==> config.mk <==
export PLATFORM = ihp-sg13g2
export DESIGN_NAME = imem_loader
export DESIGN_NICKNAME = d
export VERILOG_FILES = /design/src/rtl/imem_loader.sv
export SDC_FILE = /design/constraint.sdc
export NUM_CORES = 1
export LEC_CHECK = 0
export CAP_MARGIN = 20
export CORE_AREA = 24 24 191 194
export CTS_CLUSTER_SIZE = 5
export DETAILED_ROUTE_END_ITERATION = 16
export DIE_AREA = 0 0 215 218
export DONT_BUFFER_PORTS = 1
export GPL_TIMING_DRIVEN = 0
export PLACE_DENSITY_LB_ADDON = 0.1
export SYNTH_ARGS = -nofsm -noshare
export SYNTH_HDL_FRONTEND = slang
export SYNTH_SLANG_ARGS = --single-unit
==> constraint.sdc <==
create_clock -name clk -period 4.1 [get_ports clk]
set_input_delay 0.41 -clock clk [delete_from_list [all_inputs] [get_ports clk]]
set_output_delay 0.41 -clock clk [all_outputs]
set_load 0.02 [all_outputs]
==> src/rtl/imem_loader.sv <==
// imem_loader: length-prefixed byte stream to big-endian instruction words, releases core when image complete.
// Optional trailing XOR checksum byte enabled by defining IMEM_LOADER_CHECKSUM_EN.
module imem_loader #(
  parameter int          DEPTH     = 64,
  parameter logic [31:0] BASE_ADDR = 32'd0
) (
  input  logic        clk,
  input  logic        rst,
  input  logic        load_start,
  input  logic        byte_valid,
  input  logic [7:0]  byte_data,
  output logic        byte_ready,
  output logic        imem_we,
  output logic [31:0] imem_addr,
  output logic [31:0] imem_wdata,
  output logic [15:0] word_count,
  output logic        core_run,
  output logic        load_err
);
  typedef enum logic [2:0] {IDLE, LEN_HI, LEN_LO, DATA, WRITE, CHK, DONE, ERR} state_t;
`ifdef IMEM_LOADER_CHECKSUM_EN
  localparam state_t FIN = CHK;
`else
  localparam state_t FIN = DONE;
`endif
  localparam logic [16:0] MAX_LEN = 17'(DEPTH);
  state_t state, nxt;
  logic [15:0] len, full_len, wc1;
  logic [23:0] sh;
  logic [1:0]  bcnt;
  logic        fire, restart;
`ifdef IMEM_LOADER_CHECKSUM_EN
  logic [7:0]  csum;
`endif
  assign fire     = byte_valid & byte_ready;
  assign restart  = load_start & (state == IDLE || state == DONE || state == ERR);
  assign full_len = {len[15:8], byte_data};
  assign wc1      = word_count + 16'd1;
  always_comb begin
    nxt = state;
    case (state)
      IDLE, DONE, ERR: nxt = load_start ? LEN_HI : state;
      LEN_HI:          nxt = fire ? LEN_LO : state;
      LEN_LO:          nxt = !fire ? state : ({1'b0, full_len} > MAX_LEN) ? ERR : (full_len == 16'd0) ? FIN : DATA;
      DATA:            nxt = (fire && bcnt == 2'd3) ? WRITE : state;
      WRITE:           nxt = (wc1 < len) ? DATA : FIN;
`ifdef IMEM_LOADER_CHECKSUM_EN
      CHK:             nxt = !fire ? state : (byte_data == csum) ? DONE : ERR;
`endif
      default:         nxt = IDLE;
    endcase
  end
  // Flags are registered from the next state so they line up with the state they describe
  always_ff @(posedge clk) begin
    if (rst) begin
      state      <= IDLE;
      byte_ready <= 1'b0;
      imem_we    <= 1'b0;
      core_run   <= 1'b0;
      load_err   <= 1'b0;
      imem_addr  <= BASE_ADDR;
      imem_wdata <= 32'd0;
      word_count <= 16'd0;
      len        <= 16'd0;
      sh         <= 24'd0;
      bcnt       <= 2'd0;
`ifdef IMEM_LOADER_CHECKSUM_EN
      csum       <= 8'd0;
`endif
    end else begin
      state      <= nxt;
      byte_ready <= nxt == LEN_HI || nxt == LEN_LO || nxt == DATA || nxt == CHK;
      imem_we    <= nxt == WRITE;
      core_run   <= nxt == DONE;
      load_err   <= nxt == ERR;
      if (restart) begin
        word_count <= 16'd0;
        imem_addr  <= BASE_ADDR;
        bcnt       <= 2'd0;
`ifdef IMEM_LOADER_CHECKSUM_EN
        csum       <= 8'd0;
`endif
      end
      if (fire && state == LEN_HI) len[15:8] <= byte_data;
      if (fire && state == LEN_LO) len[7:0] <= byte_data;
      if (fire && state == DATA) begin
        sh   <= {sh[15:0], byte_data};
        bcnt <= bcnt + 2'd1;
`ifdef IMEM_LOADER_CHECKSUM_EN
        csum <= csum ^ byte_data;
`endif
        if (bcnt == 2'd3) imem_wdata <= {sh, byte_data};
      end
      if (state == WRITE) begin
        word_count <= wc1;
        imem_addr  <= imem_addr + 32'd4;
      end
    end
  end
endmodule
=== After elaboration in Yosys (flattened, before gate mapping) ===
Index checks and enable logic that the tools add are counted.

* Add/subtract/negate cells: 3
* $mul: 0
* Divide/modulo/power cells: 0
* $lt $le $gt $ge: 2
* Equality and inequality tests: 14
* Shift-type cells: 0
* Mux-type cells: 14
* Bitwise gates (word level): 2
* Reduce and logical (&&, ||, !) cells: 15

{| class="wikitable"
|+ Operators by type and width
! operator !! count
|-
| 2-to-1 mux 32 bit || 2
|-
| adder 32 x 3 -> 32 bit (second input constant) || 1
|-
| 2-to-1 mux 16 bit || 2
|-
| equality test 3 bit (second input constant) || 7
|-
| 2-to-1 mux 3 bit || 7
|-
| adder 16 x 1 -> 16 bit (second input constant) || 1
|-
| > comparator 16 x 7 -> 1 bit (second input constant) || 1
|-
| zero test 16 bit || 1
|-
| less-than comparator 16 bit || 1
|-
| one-hot mux 3 bit (5 select lines) || 1
|-
| equality test 3 x 2 -> 1 bit (second input constant) || 4
|-
| equality test 3 x 1 -> 1 bit (second input constant) || 2
|-
| logical OR 1 bit || 5
|-
| logical AND 1 bit || 4
|-
| 2-to-1 mux 2 bit || 2
|-
| nonzero test 2 bit || 2
|-
| zero test 3 bit || 1
|-
| OR reduction 3 bit || 1
|-
| adder 2 x 1 -> 2 bit (second input constant) || 1
|-
| AND 1 bit || 2
|-
| equality test 2 bit (second input constant) || 1
|-
| AND reduction 2 bit || 1
|}

* Register bits: 129
* Bits in latches: 0
* Bits in writable memories: 0
* Bits in read-only memories: 0
* Logic and storage cells: 62
* Memories: 0

=== Longest topological paths before layout ===
Gate-level depths: netlist of the first run.

* Depth in word-level cells: 9
* Mapped depth: 11
* Gate-level depth less buffers: 8

=== Least setup slack after synthesis of the first run ===
Ideal clock, no wire load.

* Path kind: reg2reg
* Start point: reg word_count[3]
* End point: reg byte_ready
* Library setup time: 0.118 ns
* Data arrival time: 1.668 ns
* Data required time: 3.982 ns
* Setup slack: 2.314 ns
* Stages on the path, launching flop included: 11
* Clock period less this slack: 1.786 ns
* Cell sequence: dfrbpq_1 -> buf_8 -> nand4_1 -> buf_4 -> nor4_2 -> xor2_1 -> a221oi_1 -> nand4_1 -> a21o_1 -> o21ai_1 -> and3_1

* Word-level cells in the longest chain between the ends: 8
* Elaborated cells on any way between the ends: 11

{| class="wikitable"
|+ Ends and longest elaborated chain
! what !! RTL line !! text
|-
| from (decl) || 16 || <nowiki>output logic [15:0] word_count,</nowiki>
|-
| from (signal assigned) || 95 || <nowiki>word_count <= wc1;</nowiki>
|-
| adder 16 x 1 -> 16 bit * || 38 || <nowiki>assign wc1 = word_count + 16'd1;</nowiki>
|-
| less-than comparator 16 bit * || 46 || <nowiki>WRITE: nxt = (wc1 < len) ? DATA : FIN;</nowiki>
|-
| 2-to-1 mux 3 bit * || 46 ||
|-
| one-hot mux 3 bit (5 select lines) * || 41 || <nowiki>case (state)</nowiki>
|-
| equality test 3 x 1 -> 1 bit / equality test 3 x 2 -> 1 bit (equally long branches) || 72 || <nowiki>byte_ready <= nxt == LEN_HI || nxt == LEN_LO || nxt == DATA || nxt == CHK;</nowiki>
|-
| logical OR 1 bit (2 in a row) || 72 ||
|-
| logical OR 1 bit * || 72 ||
|-
| to (signal assigned) || 57 || <nowiki>byte_ready <= 1'b0;</nowiki>
|-
| to (signal assigned) || 72 ||
|-
| to (decl) || 12 || <nowiki>output logic byte_ready,</nowiki>
|}

Mark *: on every way between the ends. The rest lies on a longest branch, timed or not.
A chain may end at the register's enable or synchronous reset.

=== Worst setup path after layout of the first run ===
* Start point: reg word_count[1]
* End point: reg byte_ready

Same word-level chain as after synthesis.

==> results of run 1 <==
[power by group through the flow]
stage | combinational [mW] | clock [mW] | sequential, mW
after CTS | 0.181 | 1.64 | 1.71
after global placement | 0.164 | 0 | 1.72
after global routing | 0.205 | 1.70 | 1.71
final | 0.182 | 1.62 | 1.71
after floorplan | 0.120 | 0 | 1.72
after detailed placement | 0.180 | 0 | 1.72
[synth_stat cells]
library cell and instances:
a21oi_1 118, nand2b_1 10, nand4_1 13, buf_4 1, a22oi_1 16, nand2_1 177, mux2_1 13, and2_1 11
nand3_1 25, xor2_1 2, tielo 1, dfrbpq_1 127, nor2b_1 6, buf_2 5, and4_1 6, a221oi_1 8
and3_1 12, nand3b_1 8, or3_1 3, a21o_1 5, xnor2_1 4, buf_8 4, tiehi 1, inv_1 19
nor3_1 15, o21ai_1 47, nor4_2 3, or4_1 6, buf_1 62, nor2_1 64, or2_1 12, nor4_1 6
[final cells by class]
type / instances / area (sq um)
fill: 1588 / 12600
timing repair buffer: 45 / 327
tie: 129 / 936
clock buffer: 49 / 1500
sequential: 127 / 6220
clock inverter: 1 / 5.44
buffer: 72 / 604
inverter: 19 / 103
multi-input combinational: 590 / 5380
[routing by layer]
layer,track usage,share of wire,vias to the layer above
Metal5,0,0.00029,-
Metal4,0.000372,0.016,2
Metal3,0.123,0.42,98
Metal2,0.204,0.56,2711
Metal1,-,-,3190
[worst paths after layout]
path / start / endpoint / slack [ns] / cells past startpoint
setup / recovery: word_count[1] / byte_ready / 1.59 / 13
setup reg to reg: word_count[1] / byte_ready / 1.59 / 13
hold / removal: byte_data[3] / imem_wdata[3] / 0.15 / 2
hold reg to reg: sh[22] / imem_wdata[30] / 0.29 / 2
[flip-flops by register name, indices dropped and copies added (netlist names)]
| register | count |
|---|---|
| byte_ready | 1 |
| load_err | 1 |
| core_run | 1 |
| word_count | 16 |
| bcnt | 2 |
| state | 3 |
| imem_wdata | 32 |
| sh | 24 |
| imem_we | 1 |
| len | 16 |
| imem_addr | 30 |
[critical path, stage by stage (launching register included)]
cell      delay (ns)
dfrbpq_1        0.26
buf_8           0.12
buf_1           0.16
nand4_1         0.14
buf_4           0.11
buf_1           0.16
nor4_2          0.18
buf_1           0.21
xor2_1          0.15
a221oi_1        0.17
nand4_1         0.16
a21o_1          0.15
o21ai_1         0.25
and3_1          0.18
[kinds of logic (layout without fill, tap and decap cells)]
group | Yosys count | count (layout)
muxes | 13 | 13
other | 2 | 129
and+or+nand+nor | 377 | 377
DFF | 127 | 127
buffers and inverters | 91 | 186
xor gates and xnor gates | 6 | 6
AOI/OAI and AO/OA | 194 | 194
==> results.yml, run 1 <==
synth:
  ys_seq_elements: 127
  yosysSeqAreaShare: 0.505
  yosys.area_share.xor_xnor: 0.00707
  yosysUniqueCellTypes: 32
  syn-cell-area_sq_um: 12300
  synth_top_cell_by_area: "dfrbpq_1"
  synth_compound_area_frac: 0.150
  synth_comb_area_leader: "simple AND/OR/NAND/NOR gates"
  synth-simple-area-share: 0.260
  netlist.area_leader.share: 0.505
  syn-instance-count: 810
  yosys-top-cells-area: "dfrbpq_1 50%, nand2_1 10%, a21oi_1 8.7%"
  synth.avg_cell_area_sq_um: 15.2
  yosysWarningCount: 1
  synth.area.mux_share: 0.0191
power:
  p_leak_nw: 857
  p_sw_frac: 0.171
  irDropWorstVdd_mv: 4.53
  p_total_mw: 3.51
  p_int_mw: 2.91
  p_switching_uw: 599
  power_density_nw_per_um2: 233
  seq_power_share: 0.487
  power_frac_comb: 0.052
  clkPwrFrac: 0.461
global_routing:
  antenna_found_initial: 0
  grt_pass1_wl_microns: 42500
  overflow: 0
  grt_pass1_vias: 6137
  grt_max_degree: 17
  track_usage: 0.0797
routing:
  wl_per_cell_microns: 26.8
  drt_iter0_drc: 252
  wl_metal2_microns: 15600
  drt_wl_total_microns: 27600
  via_count: 6001
  drc: 0
  avgViaCountPerCell: 5.81
  final_antenna_net_count: 0
  drt_first_pass_iters: 4
  route.metal3.wl_microns: 11600
  dr_wl_metal4_microns: 437
timing:
  min_period_ns: 2.51
  hold_viol: 0
  setup_tns_ns: 0
  whs_ns: 0.150
  tightest_slew_ns: 0.451
  drv_fanout: 1
  finalMaxSlewViolations: 0
  rsz0062_at_grt: "false"
  fin_worst_skew_ns: 0.00366
  setup_ws_ns: 1.59
  fmax_mhz: 398
  period_share: 0.612
  setup_viol_count_final: 0
  slew_headroom: 0.820
die:
  die_h_microns: 218
  taps: 0
  core_sq_um: 27700
  num_rows: 44
  dieArea_sq_um: 46900
  start_util: 0.445
  io_pins: 96
  chipWidth_microns: 215
setup_path:
  cp-end-kind: "register"
  cp-start-kind: "register"
  worst-path-max-fanout: 8
  required_ns: 4.35
  crit_type: "register to register"
  arrival_ns: 2.76
cells_and_area:
  area_delta_synth_final_pct: 22.4
  mostFrequentLayoutCell: "nand2_1"
  final_cell_mix: "177 x nand2_1, 127 x dfrbpq_1, 127 x tiehi, 118 x a21oi_1, 107 x buf_1"
  nets: 1045
  final_layout_size_suffix_gt1_frac: 0.0601
  final_area_sq_um: 15100
  fin_util: 0.544
  diodes: 0
  fin_cells: 1032
worst_hold_path:
  hp-class: "primary input to register"
placed_design:
  dp_hpwl_microns: 21500
  dpl.cell_count: 982
  io_buffer_count: 0
  place_ws_ns: 1.59
  placed_area_sq_um: 13600
  routabilityCongestion: 0.491
clocking:
  cts.sinks: 127
  clk_root_buffer_cell: "buf_8"
  clockBufferDepth: 3
  clkLatencyLatePin_ns: 0.37
  cts_buffers: 49
  ctsResizeCount: 0
  cts_tree: "built"
  clkTransAtPathRegs_ns: 0.02
  cts_hold_buf: 0
  postCtsSetupRepairBufs: 0
  htree_levels: 5
outcome:
  status: "finished with violations"
  violations: "max-fanout violations"
job:
  cap_violations: 0
Note: power is estimated with default switching activity, not from simulation.
==> run 2: changes to the inputs <==
==> constraint.sdc (replaced) <==
create_clock -name clk -period 2.26 [get_ports clk]
set_input_delay 0.226 -clock clk [delete_from_list [all_inputs] [get_ports clk]]
set_output_delay 0.226 -clock clk [all_outputs]
set_load 0.02 [all_outputs]
==> run 2 against run 1 <==
Net effect:
- the flow still finishes with violations (max-fanout violations)
- clock skew is 0.00056 ns lower
- cell area up 1.3%
- clock power rose by 81%
- total power up 82%
- sequential share of layout area down 0.52 points
- first-iteration DRC count up 21%
- utilization increased by 0.73 points
- sequential power up 81%
- wire length up 2.5%
- global-route usage grew 0.15 points
- combinational power is 90% higher
- worst hold slack got worse by 0.13 ns
- critical path type unchanged
- highest routed layer unchanged
==> results.yml, run 2 (synthesis results as in run 1) <==
die:
  dieArea_sq_um: 46900
  start_util: 0.445
  core_sq_um: 27700
  die_h_microns: 218
  io_pins: 96
  taps: 0
  num_rows: 44
  chipWidth_microns: 215
clocking:
  clk_root_buffer_cell: "buf_8"
  clockBufferDepth: 3
  cts_tree: "built"
  clkTransAtPathRegs_ns: 0.02
  htree_levels: 5
  clkLatencyLatePin_ns: 0.37
  cts.sinks: 127
  cts_buffers: 49
global_routing:
  grt_pass1_wl_microns: 43100
  grt_max_degree: 17
  grt_pass1_vias: 6165
  overflow: 0
  antenna_found_initial: 0
  track_usage: 0.0813
timing:
  hold_viol: 0
  min_period_ns: 2.06
  slew_headroom: 0.815
  period_share: 0.910
  setup_viol_count_final: 0
  tightest_slew_ns: 0.465
  setup_tns_ns: 0
  drv_fanout: 1
  rsz0062_at_grt: "false"
  fmax_mhz: 486
  fin_worst_skew_ns: 0.00309
  whs_ns: 0.0189
  setup_ws_ns: 0.203
  finalMaxSlewViolations: 0
cells_and_area:
  diodes: 0
  largestRegisters: "imem_wdata: 32 flops, imem_addr: 30 flops, sh: 24 flops"
  final_layout_size_suffix_gt1_frac: 0.0669
  multiInputGateArea_sq_um: 5380
  fill_cells: 1583
  largest_reg_flops: 32
  final_cell_mix: "177 x nand2_1, 127 x tiehi, 125 x dfrbpq_1, 118 x a21oi_1, 109 x buf_1"
  nets: 1060
  fin_util: 0.552
  registers.top_by_ff_count: "imem_wdata"
  final_area_sq_um: 15300
  regArea_sq_um: 6230
  area_delta_synth_final_pct: 24.0
  mostFrequentLayoutCell: "nand2_1"
power:
  clkPwrFrac: 0.459
  seq_power_share: 0.486
  p_int_mw: 5.28
  power_density_nw_per_um2: 418
  p_sw_frac: 0.172
  irDropWorstVdd_mv: 8.22
  p_leak_nw: 847
  power_frac_comb: 0.054
  p_switching_mw: 1.10
outcome:
  status: "finished with violations"
  violations: "max-fanout violations"
routing:
  avgViaCountPerCell: 5.86
  drt_first_pass_iters: 5
  drt_wl_total_microns: 28300
  drt_iter0_drc: 305
  wl_per_cell_microns: 27.1
  final_antenna_net_count: 0
  route.metal3.wl_microns: 11800
  via_count: 6139
  dr_wl_metal4_microns: 715
  drc: 0
  wl_metal2_microns: 15800
placed_design:
  dp_hpwl_microns: 21500
  routabilityCongestion: 0.491
  placed_area_sq_um: 13600
  place_ws_ns: -0.246
  io_buffer_count: 0
job:
  cap_violations: 0
setup_path:
  worst-path-max-fanout: 8
  reg2reg_slack_ns: 0.20
  cp-end-kind: "register"
  cp-start-kind: "register"
  r2r_start: "word_count[10]"
  crit_type: "register to register"
  required_ns: 2.46
  regToRegEndpoint: "state[0]"
  arrival_ns: 2.26
  worstRegToRegCells: 11
worst_hold_path:
  hp-class: "primary input to register"
  hold_start: "load_start"
  whs_endpoint: "state[1]"
  whs_path_depth: 3
==> run 2: changes by cell type in the layout (fill, tap and decap cells not counted), sizes merged <==
cell	previous run	this run
buf	166	174
dlygate4sd3	0	7
==> run 2: critical path, stage by stage, from the launching register on <==
cell	delay (ns)
dfrbpq_1	0.23
buf_2	0.11
buf_1	0.17
nand4_1	0.17
nor4_2	0.19
buf_4	0.15
xor2_1	0.11
a221oi_1	0.18
nand4_1	0.14
a21o_1	0.15
or2_1	0.11
a221oi_1	0.17
==> run 2: timing repair <==
action	4_1_cts	5_1_grt
pin swaps	1	7
setup buffers	1	7
hold buffers	7	0
endpoints found under the hold margin	28	0
setup endpoints to repair	4	4
resized for setup	5	4
==> run 2: worst max-delay path by stage <==
stage | to | startpoint | slack, ns | depth (start not counted)
finish | state[0] | word_count[10] | 0.20 | 11
CTS | byte_ready | word_count[0] | 0.03 | 14
global route | state[0] | word_count[10] | 0.02 | 11
floorplan | byte_ready | word_count[3] | 0.47 | 10
detailed placement | byte_ready | word_count[1] | -0.25 | 13
global placement | byte_ready | word_count[1] | 0.05 | 10
==> run 2: area by class of cell <==
cell class,count,share of cell area
plain buffers,72,0.0395
clock buffers,49,0.0984
multi-input cells,590,0.352
flip-flops and latches,127,0.407
inverters,19,0.00677
tie cells,129,0.0613
repair buffers,60,0.0344
clock inverters,1,0.000356
==> run 2: power groups by stage <==
stage	Clock (mW)	Combinational, mW	Sequential, mW
2_1_floorplan	0	0.217	3.12
3_3_place_gp	0	0.298	3.13
3_5_place_dp	0	0.327	3.13
4_1_cts	2.97	0.343	3.10
5_1_grt	3.08	0.387	3.10
6_report	2.93	0.346	3.10
==> run 2: routing by layer <==
metal,share of wire,track usage,vias up
Metal3,0.42,0.124,123
Metal4,0.025,0.000372,2
Metal2,0.56,0.209,2794
Metal1,-,-,3220
Metal5,0.00032,0,-
==> run 2: through the flow <==
stage / std cells / power, mW
after floorplan: 937 / 3.34
after global placement: 937 / 3.42
after detailed placement: 982 / 3.45
after CTS: 1040 / 6.41
after global routing: 1047 / 6.57
final: 1047 / 6.38
==> run 3: changes to the inputs <==
--- a/config.mk
+++ b/config.mk
@@ -6,10 +6,10 @@
 export NUM_CORES = 1
 export LEC_CHECK = 0
 export CAP_MARGIN = 20
-export CORE_AREA = 24 24 191 194
+export CORE_AREA = 24 24 175 178
 export CTS_CLUSTER_SIZE = 5
 export DETAILED_ROUTE_END_ITERATION = 16
-export DIE_AREA = 0 0 215 218
+export DIE_AREA = 0 0 199 202
 export DONT_BUFFER_PORTS = 1
 export GPL_TIMING_DRIVEN = 0
 export PLACE_DENSITY_LB_ADDON = 0.1
==> constraint.sdc (replaced) <==
create_clock -name clk -period 1.95 [get_ports clk]
set_input_delay 0.195 -clock clk [delete_from_list [all_inputs] [get_ports clk]]
set_output_delay 0.195 -clock clk [all_outputs]
set_load 0.02 [all_outputs]
==> run 3 against run 2 <==
Net effect:
- the run ends with max-fanout violations, negative setup slack unresolved
- sequential share of layout area decreased by 0.36 points
- maximum frequency increased by 3.7%
- largest cell class unchanged
- combinational power increased by 18%
- critical path depth increased by 3
- final cell count increased by 0.67%
- critical path type unchanged
- cell area increased by 1.0%
- clock skew increased by 0.0029 ns
==> results.yml, run 3 (synthesis results as in run 1) <==
power:
  p_int_mw: 6.13
  seq_power_share: 0.486
  power_frac_comb: 0.055
  p_switching_mw: 1.27
  clkPwrFrac: 0.459
  p_leak_nw: 548
  p_sw_frac: 0.172
  irDropWorstVdd_mv: 17.1
  power_density_nw_per_um2: 479
cells_and_area:
  largest_reg_flops: 32
  mostFrequentLayoutCell: "nand2_1"
  diodes: 0
  largestRegisters: "imem_wdata: 32 flops, imem_addr: 30 flops, sh: 24 flops"
  final_cell_mix: "176 x nand2_1, 127 x tiehi, 120 x dfrbpq_1, 118 x a21oi_1, 105 x buf_1"
  final_layout_size_suffix_gt1_frac: 0.0835
  nets: 1067
  registers.top_by_ff_count: "imem_wdata"
  area_delta_synth_final_pct: 25.3
  multiInputGateArea_sq_um: 5400
  regArea_sq_um: 6230
  fill_cells: 1121
setup_path:
  critPathBufInv: 6
  required_ns: 2.20
  slowest_delay_ns: 0.22
  worstRegToRegCells: 14
  cp-start-kind: "register"
  cp_top_family: "buffers and inverters"
  crit_slowest_cell: "dfrbpq_2"
  reg2reg_slack_ns: -0.03
  arrival_ns: 2.23
  regToRegEndpoint: "byte_ready"
  crit_type: "register to register"
  worst-path-max-fanout: 8
  r2r_start: "word_count[0]"
  path_cells: "buf_8 -> buf_16 -> nand4_1 -> buf_4 -> buf_8 -> nor4_2 -> buf_2 -> xor2_1 -> a221oi_1 -> nand4_1 -> a21o_1 -> o21ai_1 -> buf_2 -> and3_1"
  cp-end-kind: "register"
routing:
  avgViaCountPerCell: 6.05
  dr_wl_metal4_microns: 1140
  drt_first_pass_iters: 4
  drt_iter0_drc: 469
  wl_metal2_microns: 15900
  route.metal3.wl_microns: 11100
  drc: 0
  wl_per_cell_microns: 26.8
  drt_wl_total_microns: 28200
  via_count: 6374
  final_antenna_net_count: 0
global_routing:
  track_usage: 0.0939
  antenna_found_initial: 0
  grt_pass1_vias: 6173
  grt_max_degree: 17
  grt_pass1_wl_microns: 43400
  overflow: 0
timing:
  fmax_mhz: 504
  drv_fanout: 1
  period_share: 1.02
  tightest_slew_ns: 0.449
  setup_tns_ns: -0.0332
  setup_viol_count_final: 1
  rsz0062_at_grt: "true"
  min_period_ns: 1.98
  slew_headroom: 0.821
  hold_viol: 0
  setup_ws_ns: -0.0332
  finalMaxSlewViolations: 0
  fin_worst_skew_ns: 0.00601
placed_design:
  routabilityCongestion: 0.524
  place_ws_ns: -0.468
  dp_hpwl_microns: 21300
  io_buffer_count: 0
worst_hold_path:
  hold_start: "load_start"
  whs_path_depth: 3
  hp-class: "primary input to register"
  whs_endpoint: "load_err"
clocking:
  clockBufferDepth: 3
  cts_buffers: 49
  clk_root_buffer_cell: "buf_8"
  cts.sinks: 127
  clkLatencyLatePin_ns: 0.37
  htree_levels: 5
  clkTransAtPathRegs_ns: 0.02
  cts_tree: "built"
die:
  core_sq_um: 22800
  die_h_microns: 202
  num_rows: 40
  chipWidth_microns: 199
  start_util: 0.541
  io_pins: 96
  taps: 0
  dieArea_sq_um: 40200
job:
  cap_violations: 0
outcome:
  violations: "max-fanout violations, negative setup slack"
  status: "finished with violations"
run 3: worst max-delay path by stage:
stage | from | endpoint | slack [ns] | cells past startpoint
floorplan | word_count[3] | byte_ready | 0.16 | 10
global placement | word_count[3] | byte_ready | -0.21 | 10
detailed placement | word_count[1] | byte_ready | -0.47 | 13
CTS | word_count[1] | byte_ready | 0.009 | 14
global route | word_count[0] | byte_ready | -0.12 | 14
finish | word_count[0] | byte_ready | -0.03 | 14
run 3: area by class of cell:
cell class                 count  share of cell area
buffer                        71              0.0387
sequential                   127               0.404
inverter                      19             0.00670
clock inverter                 1            0.000353
multi-input combinational    590               0.350
timing repair buffer          68              0.0428
tie                          129              0.0606
clock buffer                  49              0.0974
run 3: power by group through the flow:
stage               registers, mW  logic, mW  clock network, mW
finish                       3.60      0.408               3.39
global route                 3.60      0.454               3.56
CTS                          3.60      0.394               3.43
detailed placement           3.62      0.374                  0
global placement             3.62      0.337                  0
floorplan                    3.62      0.252                  0
run 3: what timing repair did:
action	4_1_cts	5_1_grt
pin swaps	6	5
setup endpoints to repair	4	43
gates resized for setup	10	20
hold buffers	8	0
setup buffers	10	5
endpoints found under the hold margin	29	0
run 3: per-stage QoR:
step	util	hold WS [ns]	instances	power, mW	area [sq um]
floorplan	-	0.273	937	3.87	13200
global placement	0.581	0.284	937	3.96	13200
detailed placement	0.595	0.291	982	4.00	13600
CTS	0.672	0.0772	1049	7.42	15300
global route	0.678	0.107	1054	7.61	15400
finish	0.678	0.0996	1054	7.40	15400
run 3: layer usage:
layer,GRT usage,part of all wire,vias to the layer above
Metal3,0.133,0.39,197
Metal2,0.252,0.56,2933
Metal5,0,0.0036,-
Metal4,0.00271,0.040,8
Metal1,-,-,3236
run 3: worst reg2reg max path, stage delays in order, from the launching register on:
cell and delay [ns]:
dfrbpq_2 0.22, buf_8 0.10, buf_16 0.06, nand4_1 0.12
buf_4 0.11, buf_8 0.08, nor4_2 0.14, buf_2 0.13
xor2_1 0.10, a221oi_1 0.19, nand4_1 0.14, a21o_1 0.15
o21ai_1 0.09, buf_2 0.12, and3_1 0.11
